==> src/rtl/core2wb_pipelined.sv <==
// Core-to-Wishbone pipelined bridge.
// Handshake: a core request is accepted in the cycle where core_req and core_gnt
// are both high (core_gnt = wb_stb & ~wb_stall); a response is delivered to the
// core in the cycle where core_rvalid is high, with core_err qualifying it.
// Up to MAX_OUT transactions may be outstanding; responses return in Wishbone order.
// A response-free stretch of TIMEOUT busy cycles aborts all outstanding
// transactions with one error response per cycle.
module core2wb_pipelined #(
    parameter int AW      = 32,
    parameter int DW      = 32,
    parameter int MAX_OUT = 2,
    parameter int TIMEOUT = 255
) (
    input  logic                           clk,
    input  logic                           rst_n,
    // core side
    input  logic                           core_req,
    output logic                           core_gnt,
    output logic                           core_rvalid,
    output logic                           core_err,
    input  logic [AW-1:0]                  core_addr,
    input  logic                           core_we,
    input  logic [DW/8-1:0]                core_be,
    input  logic [DW-1:0]                  core_wdata,
    output logic [DW-1:0]                  core_rdata,
    // wishbone side
    output logic                           wb_cyc,
    output logic                           wb_stb,
    output logic [AW-1:0]                  wb_adr,
    output logic [DW-1:0]                  wb_dat_o,
    output logic                           wb_we,
    output logic [DW/8-1:0]                wb_sel,
    input  logic [DW-1:0]                  wb_dat_i,
    input  logic                           wb_ack,
    input  logic                           wb_err,
    input  logic                           wb_stall,
    // debug visibility of the control state
    output logic [1:0]                     dbg_state,
    output logic [$clog2(MAX_OUT+1)-1:0]   dbg_cnt
);

    localparam int CW = $clog2(MAX_OUT + 1);
    localparam int TW = (TIMEOUT > 0) ? $clog2(TIMEOUT + 1) : 1;
    localparam logic [CW-1:0] CNT_MAX  = CW'(MAX_OUT);
    localparam logic [TW-1:0] TMR_LAST = TW'((TIMEOUT > 0) ? TIMEOUT - 1 : 0);

    typedef enum logic [1:0] {
        IDLE  = 2'd0,
        BUSY  = 2'd1,
        ABORT = 2'd2
    } state_t;

    state_t        state_q, state_d;
    logic [CW-1:0] cnt_q, cnt_d;
    logic [TW-1:0] tmr_q, tmr_d;
    logic          in_abort;
    logic          stb;
    logic          accept;
    logic          resp;
    logic          abort_rsp;
    logic          timeout;

    // Request issue and response detection; every handshake output is gated by
    // rst_n so reset silences the bus without waiting for a clock edge.
    assign in_abort  = (state_q == ABORT);
    assign stb       = rst_n & ~in_abort & core_req & (cnt_q < CNT_MAX);
    assign accept    = stb & ~wb_stall;
    assign resp      = rst_n & ~in_abort & (wb_ack | wb_err) & (cnt_q != '0);
    assign abort_rsp = rst_n & in_abort & (cnt_q != '0);

    assign wb_stb      = stb;
    assign core_gnt    = accept;
    assign wb_cyc      = rst_n & ~in_abort & (stb | (cnt_q != '0));
    assign core_rvalid = resp | abort_rsp;
    assign core_err    = (resp & wb_err) | abort_rsp;

    assign wb_adr     = core_addr;
    assign wb_dat_o   = core_wdata;
    assign wb_we      = core_we;
    assign wb_sel     = core_we ? core_be : '1;
    assign core_rdata = wb_dat_i;

    assign dbg_state = state_q;
    assign dbg_cnt   = cnt_q;

    // Next-state logic: outstanding counter, no-response timer and FSM.
    always_comb begin
        state_d = state_q;
        cnt_d   = cnt_q;
        tmr_d   = '0;
        timeout = 1'b0;

        if (abort_rsp)
            cnt_d = cnt_q - 1'b1;
        else if (accept && !resp)
            cnt_d = cnt_q + 1'b1;
        else if (resp && !accept)
            cnt_d = cnt_q - 1'b1;

        // A genuine response in the final timer cycle wins: resp keeps this branch off.
        if (TIMEOUT != 0 && state_q == BUSY && !resp && cnt_q != '0) begin
            if (tmr_q == TMR_LAST)
                timeout = 1'b1;
            else
                tmr_d = tmr_q + 1'b1;
        end

        unique case (state_q)
            IDLE:    if (accept) state_d = BUSY;
            BUSY: begin
                if (timeout)
                    state_d = ABORT;
                else if (cnt_d == '0)
                    state_d = IDLE;
            end
            ABORT:   if (cnt_q == '0) state_d = IDLE;
            default: state_d = IDLE;
        endcase
    end

    // State registers; reset discards all outstanding transactions silently.
    always_ff @(posedge clk or negedge rst_n) begin
        if (!rst_n) begin
            state_q <= IDLE;
            cnt_q   <= '0;
            tmr_q   <= '0;
        end else begin
            state_q <= state_d;
            cnt_q   <= cnt_d;
            tmr_q   <= tmr_d;
        end
    end

endmodule

==> config.mk <==
export PLATFORM = asap7
export DESIGN_NAME = core2wb_pipelined
export DESIGN_NICKNAME = d
export VERILOG_FILES = /design/src/rtl/core2wb_pipelined.sv
export SDC_FILE = /design/constraint.sdc
export NUM_CORES = 1
export LEC_CHECK = 0
export ABC_CLOCK_PERIOD_IN_PS = 340
export BUFFER_PORTS_ARGS = -buffer_cell BUFx2_ASAP7_75t_R
export CORE_MARGIN = 1.5
export CORE_UTILIZATION = 32
export CORNER = TC
export DETAILED_ROUTE_END_ITERATION = 6
export HOLD_SLACK_MARGIN = 10.0
export PLACE_DENSITY = 0.92
export SYNTH_ARGS = -nofsm -noshare
export SYNTH_HDL_FRONTEND = slang
export SYNTH_SLANG_ARGS = --single-unit
==> constraint.sdc <==
# times in ps, capacitances in fF
create_clock -name clk -period 340 [get_ports clk]
set_clock_uncertainty 5 [all_clocks]
set_input_delay 17 -clock clk [delete_from_list [all_inputs] [get_ports clk]]
set_output_delay 17 -clock clk [all_outputs]
set_load 1 [all_outputs]
==> results of run 1 <==
[stage by stage]
stage,util [%],instance area [um^2]
floorplan,-,18.6
global placement,27.1,14.8
detailed placement,27.1,14.8
CTS,27.8,15.2
global route,27.8,15.2
finish,27.8,15.2
[critical path: stages, from the launching register on]
cell and delay (ps):
DFFASRHQNx1 79, OR4x2 58, OR3x1 39, OR2x2 29
XOR2x2 33, AND2x2 19
[cell usage after synthesis]
library cell / n / area, um^2
OAI21x1: 3 / 0.350
AND2x2: 9 / 0.787
NOR2x1: 1 / 0.0875
OA211x2: 2 / 0.233
OR3x1: 2 / 0.175
XOR2x2: 3 / 0.481
OR4x1: 1 / 0.102
OA21x2: 4 / 0.408
OR2x2: 3 / 0.262
AOI21x1: 2 / 0.233
BUFx2: 98 / 7.14
AND3x1: 9 / 0.787
NAND2x1: 10 / 0.875
OR4x2: 2 / 0.233
AO22x2: 1 / 0.146
DFFASRHQNx1: 12 / 4.55
OA31x2: 1 / 0.219
INVx1: 12 / 0.525
TIEHIx1: 1 / 0.0437
OAI22x1: 1 / 0.146
AO21x1: 3 / 0.262
OR5x1: 1 / 0.117
[sequential cells by signal, summed over array words and instances (netlist names)]
name / count
dbg_cnt: 2
tmr_q: 8
dbg_state: 2
[logic make-up (layout without fill, tap and decap cells)]
| family | after synthesis | in the layout | synth area share (%) |
|---|---|---|---|
| compound gates | 17 | 17 | 11.0 |
| xor+xnor | 3 | 3 | 2.65 |
| buf+inv | 110 | 41 | 42.2 |
| flops | 12 | 12 | 25.0 |
| other cells | 1 | 12 | 0.241 |
| simple gates | 38 | 38 | 18.9 |
[routing by layer]
metal	up-vias	routed length, um	GRT usage, %
M1	346	-	-
M2	455	72	4.37
M3	77	103	4.58
M4	128	41	2.01
M5	50	58	3.78
M6	0	14	1.96
M7	-	0	0
[worst max path at each step]
stage | to | start | depth (start not counted) | slack (ps)
2_1_floorplan | tmr_q[7]$_DFF_PN0_ | tmr_q[0]$_DFF_PN0_ | 5 | 72
3_3_place_gp | tmr_q[7]$_DFF_PN0_ | tmr_q[0]$_DFF_PN0_ | 5 | 68
3_5_place_dp | tmr_q[7]$_DFF_PN0_ | tmr_q[0]$_DFF_PN0_ | 5 | 66
4_1_cts | tmr_q[7]$_DFF_PN0_ | tmr_q[0]$_DFF_PN0_ | 5 | 62
5_1_grt | tmr_q[7]$_DFF_PN0_ | tmr_q[0]$_DFF_PN0_ | 5 | 55
6_report | tmr_q[7]$_DFF_PN0_ | tmr_q[0]$_DFF_PN0_ | 5 | 63
[cell type report]
type	count	area [um^2]	share of cell area, %
Multi-Input combinational cell	58	5.90	38.9
Sequential cell	12	4.55	29.9
Timing Repair Buffer	26	1.90	12.5
Tap cell	54	1.57	10.4
Inverter	12	0.525	3.45
Tie cell	12	0.525	3.45
Clock buffer	3	0.219	1.44
[layout by cell type, fill, tap and decap left out]
master | Yosys | routed
AOI21x1 | 2 | 2
OR4x2 | 2 | 2
OAI22x1 | 1 | 1
NOR2x1 | 1 | 1
NAND2x1 | 10 | 10
TIEHIx1 | 1 | 12
OAI21x1 | 3 | 3
AO21x1 | 3 | 3
AND2x2 | 9 | 9
XOR2x2 | 3 | 3
OA21x2 | 4 | 4
OR2x2 | 3 | 3
OR4x1 | 1 | 1
OR3x1 | 2 | 2
OR5x1 | 1 | 1
INVx1 | 12 | 12
OA211x2 | 2 | 2
BUFx2 | 98 | 29
OA31x2 | 1 | 1
AO22x2 | 1 | 1
AND3x1 | 9 | 9
DFFASRHQNx1 | 12 | 12
[where the power goes]
part | total, mW | leakage, nW | switching, mW | internal, mW
combinational | 0.0692 | 8.10 | 0.0324 | 0.0368
sequential | 0.0490 | 1.76 | 0.0125 | 0.0365
clock | 0.0213 | 0.205 | 0.0122 | 0.00910
[repair_timing]
item	in CTS	in global routing
endpoints found under the hold margin	12	0
endpoints found under the setup margin	0	0
hold buffers	2	0
setup buffers	0	0
resized for setup	0	0
==> impl_metrics.csv, run 1 <==
group,metric,value,unit
timing,hold-worst-slack,11.6,ps
clock_tree,cts_max_path_buffers,2,
floorplanning,io_pins,217,
cells_and_area,fin_cells,177,
cells_and_area,num_antenna_cells,0,
run,maxCapViolations,0,
worst_setup_path,r2r_slack,63,ps
grt,grt_pass1_vias,995,
worst_setup_path,startpoint_type,"flop",
route,drc,0,
clock_tree,cts_max_level,1,
grt,grt_pass1_wl,442,um
timing,drv_slew,0,
placed_design,routabilityCongestion,0.489,
placed_design,dpl.hpwl,235,um
power_and_ir_drop,power_density,9180,nW/um^2
clock_tree,cts_sinks,12,
route,drtIter0Drc,1,
timing,setup_ws,62.5,ps
worst_setup_path,timing.rr.start,"tmr_q[0]$_DFF_PN0_",
timing,fmax,3600,MHz
route,drt_wl_total,290,um
synth,syn_avg_cell_area,0.100,um^2
worst_setup_path,cp_data_required_time,359,ps
cells_and_area,nFillCells,248,
worst_setup_path,crit_type,"flop to flop",
floorplanning,rows,27,
synth,synth.distinct_cells,22,
timing,final.setup.tns,0,ps
floorplanning,dieArea,111,um^2
power_and_ir_drop,power,0.139,mW
clock_tree,clock_latency,41,ps
floorplanning,die_width,10.5,um
placed_design,dp_slack,65.8,ps
synth,synthCells,181,
timing,worst-slew-pin-transition,79.2,ps
synth,ys_seq_area_share,25.0,%
clock_tree,cts-buffers-inserted,3,
synth,yosys_register_bits,12,
route,ant_nets,0,
placed_design,dp_cells,172,
power_and_ir_drop,p_leak,10.1,nW
worst_setup_path,cp.arrival,297,ps
timing,finalCriticalPeriod,277,ps
status,status,"complete, no violations",
clock_tree,cts-root-buf,"BUFx2",
clock_tree,cts.clk_slew.worst_paths,21,ps
grt,grt_max_degree,13,
hold_path,hp-class,"primary input to asynchronous set/reset pin",
route,first_pass_iters,2,
floorplanning,fp.dieH,10.5,um
floorplanning,design.core.area,54.7,um^2
route,vias_per_cell,5.97,
worst_setup_path,r2r_end,"tmr_q[7]$_DFF_PN0_",
worst_setup_path,path_max_fanout,6,
power_and_ir_drop,ir_drop,1.17,mV
timing,rsz0062_at_grt,"false",
cells_and_area,syn2layout_area_growth,-16.4,%
timing,relSlewSlack,75.3,%
route,vias,1056,
placed_design,port_buffers,24,
worst_setup_path,end_kind,"flop",
cells_and_area,layout-drive-gt1-share,43.9,%
synth,ys_warn_count,1,
floorplanning,start_util,33.2,%
grt,track_usage,3.12,%
cells_and_area,fin_nets,232,
worst_setup_path,r2r_cells,5,
clock_tree,cts_tree,"built",
route,wl_per_cell,1.64,um
timing,period_share,81.6,%
grt,globalRoute.totalOverflow,0,
timing,setup_viol,0,
timing,hold_violations,0,
synth,synth_area,18.2,um^2
Power figures use the tool's default switching activity.
==> run 2, diff against run 1 <==
==> config.mk (replaced) <==
export PLATFORM = asap7
export DESIGN_NAME = core2wb_pipelined
export DESIGN_NICKNAME = d
export VERILOG_FILES = /design/src/rtl/core2wb_pipelined.sv
export SDC_FILE = /design/constraint.sdc
export NUM_CORES = 1
export LEC_CHECK = 0
export ABC_CLOCK_PERIOD_IN_PS = 250
export BUFFER_PORTS_ARGS = -buffer_cell BUFx2_ASAP7_75t_R
export CORE_MARGIN = 1.5
export CORE_UTILIZATION = 29
export CORNER = TC
export DETAILED_ROUTE_END_ITERATION = 6
export HOLD_SLACK_MARGIN = 10.0
export PLACE_DENSITY = 0.88
export SYNTH_ARGS = -nofsm -noshare
export SYNTH_HDL_FRONTEND = slang
export SYNTH_SLANG_ARGS = --single-unit
==> constraint.sdc (replaced) <==
# times in ps, capacitances in fF
create_clock -name clk -period 250 [get_ports clk]
set_clock_uncertainty 5 [all_clocks]
set_input_delay 12.5 -clock clk [delete_from_list [all_inputs] [get_ports clk]]
set_output_delay 12.5 -clock clk [all_outputs]
set_load 1 [all_outputs]
==> run 2 against run 1 <==
  * Core utilization rose by 1.1 points
  * Critical path type unchanged
  * Wire length rose by 16%
  * Critical endpoint is now dbg_state[0]$_DFFE_PN0P_
  * Cell count rose by 12%
  * Critical path depth did not move
  * Fmax rose by 11%
  * Worst setup slack got worse by 62 ps
  * Power rose by 69%
==> impl_metrics.csv, run 2 (synthesized netlist as in run 1, its figures left out) <==
group,metric,value,unit
grt,grt_pass1_wl,479,um
floorplanning,die_width,10.9,um
clock_tree,cts_max_level,1,
worst_setup_path,end_kind,"flop",
route,ant_nets,0,
grt,grt_max_degree,13,
timing,drv_slew,0,
timing,worst-slew-pin-transition,57.0,ps
placed_design,port_buffers,24,
grt,track_usage,3.09,%
cells_and_area,syn2layout_area_growth,-5.46,%
clock_tree,cts_sinks,12,
cells_and_area,max_flop_register,"tmr_q",
cells_and_area,layout_common_cells,"31 x BUFx2, 16 x BUFx3, 12 x INVx1, 12 x DFFASRHQNx1, 12 x TIEHIx1",
worst_setup_path,slowest_stage,"DFFASRHQNx1",
floorplanning,dieArea,119,um^2
timing,setup_viol,0,
cells_and_area,layout_commonest_cell,"BUFx2",
grt,globalRoute.totalOverflow,0,
cells_and_area,fin_nets,251,
worst_setup_path,cp.arrival,283,ps
power_and_ir_drop,ir_drop,2.60,mV
route,drt_wl_total,335,um
timing,relSlewSlack,82.2,%
worst_setup_path,startpoint,"tmr_q[2]$_DFF_PN0_",
hold_path,holdPathStages,0,
cells_and_area,fin_util,28.8,%
route,wl_m2,91,um
worst_setup_path,path_max_fanout,3,
floorplanning,io_pins,217,
route,vias_per_cell,6.09,
placed_design,dp_slack,-0.0929,ps
power_and_ir_drop,p_leak,13.6,nW
cells_and_area,stdcell_area,17.2,um^2
worst_setup_path,timing.rr.start,"tmr_q[2]$_DFF_PN0_",
clock_tree,cts-root-buf,"BUFx2",
worst_setup_path,cp.buffers_inverters,0,
placed_design,dp_cells,185,
power_and_ir_drop,power,0.236,mW
worst_setup_path,cp_slowest_stage_delay,68,ps
timing,fmax,4000,MHz
placed_design,dpl.hpwl,244,um
timing,rsz0062_at_grt,"true",
worst_setup_path,r2r_end,"dbg_state[0]$_DFFE_PN0P_",
hold_path,hp-class,"primary input to primary output",
floorplanning,design.core.area,59.6,um^2
timing,finalCriticalPeriod,250,ps
worst_setup_path,cp_data_required_time,283,ps
route,dr_wl_m3,137,um
clock_tree,cts_tree,"built",
power_and_ir_drop,power_density,13700,nW/um^2
floorplanning,start_util,30.5,%
clock_tree,cts.clk_slew.worst_paths,23,ps
cells_and_area,layout-drive-gt1-share,51.7,%
worst_setup_path,startpoint_type,"flop",
timing,period_share,100,%
run,maxCapViolations,0,
clock_tree,clock_latency,41,ps
route,drtIter0Drc,20,
clock_tree,cts-buffers-inserted,3,
cells_and_area,num_antenna_cells,0,
timing,hold_violations,0,
worst_setup_path,crit_cells,5,
worst_setup_path,crit_type,"flop to flop",
grt,grt_pass1_vias,1094,
floorplanning,fp.dieH,10.9,um
placed_design,routabilityCongestion,0.533,
route,vias,1211,
route,first_pass_iters,3,
hold_path,holdPathEnd,"core_rdata[13]",
placed_design,dpl_cell_area,15.9,um^2
worst_setup_path,r2r_slack,0.05,ps
worst_setup_path,path_delay_family,"simple AND/OR/NAND/NOR gates",
status,status,"complete, no violations",
route,drc,0,
cells_and_area,largest_reg_flops,8,
clock_tree,cts_max_path_buffers,2,
cells_and_area,nFillCells,247,
floorplanning,rows,28,
hold_path,worstHoldStart,"wb_dat_i[13]",
cells_and_area,fin_cells,199,
route,wl_per_cell,1.68,um
worst_setup_path,cp_cell_sequence,"OR4x1, OR5x1, OA31x2, AO21x1, AO22x2",
timing,setup_ws,0.0538,ps
route,m4_length,44,um
worst_setup_path,r2r_cells,5,
## run 2: cell types whose count changed in the layout (fill, tap and decap cells not counted), sizes merged
cell	before	now
BUF	29	49
## run 2: where the power goes
| part | total [mW] | internal, mW | switching (mW) | leakage, nW |
|---|---|---|---|---|
| clock network | 0.0451 | 0.0256 | 0.0195 | 0.443 |
| logic | 0.135 | 0.0717 | 0.0637 | 11.4 |
| registers | 0.0555 | 0.0495 | 0.00600 | 1.76 |
## run 2: worst max path at each step
stage                                     to  slack [ps]
finish              dbg_state[0]$_DFFE_PN0P_        0.05
detailed placement  dbg_state[0]$_DFFE_PN0P_       -0.09
floorplan                 tmr_q[7]$_DFF_PN0_         -16
global placement    dbg_state[0]$_DFFE_PN0P_           2
CTS                       tmr_q[7]$_DFF_PN0_           1
global route        dbg_state[0]$_DFFE_PN0P_          -3
## run 2: final cells by class
| type | count | area (um^2) | area share [%] |
|---|---|---|---|
| Timing Repair Buffer | 45 | 3.59 | 20.9 |
| Tap cell | 56 | 1.63 | 9.51 |
| Sequential cell | 12 | 4.55 | 26.5 |
| Tie cell | 12 | 0.525 | 3.06 |
| Inverter | 12 | 0.525 | 3.06 |
| Multi-Input combinational cell | 58 | 5.96 | 34.7 |
| Clock buffer | 4 | 0.394 | 2.29 |
## run 2: worst register-to-register path, stage by stage, from the launching register on
cell         delay, ps
DFFASRHQNx1         68
OR4x1               40
OR5x1               52
OA31x2              31
AO21x1              24
AO22x2              26
## run 2: through the flow
| stage | hold WS, ps | setup TNS [ps] |
|---|---|---|
| CTS | 20.0 | 0 |
| global placement | 4.41 | 0 |
| detailed placement | 4.73 | -0.0929 |
| floorplan | -13.7 | -16.0 |
| global route | 20.0 | -4.93 |
| finish | 20.0 | 0 |
## run 2: metal layers
layer	vias up	track usage, %	part of all wire [%]
M3	106	5.51	41
M1	385	-	-
M7	-	0	0
M2	530	4.77	27
M6	0	2.26	5.7
M4	142	1.40	13
M5	48	2.33	13
## run 2: timing repair
| action | in CTS | in global routing |
|---|---|---|
| endpoints found under the setup margin | 3 | 4 |
| hold buffers | 4 | 0 |
| setup buffers | 2 | 4 |
| endpoints found under the hold margin | 12 | 0 |
| pin swaps | 1 | 4 |
| gates resized for setup | 0 | 1 |
| gates cloned | 0 | 0 |
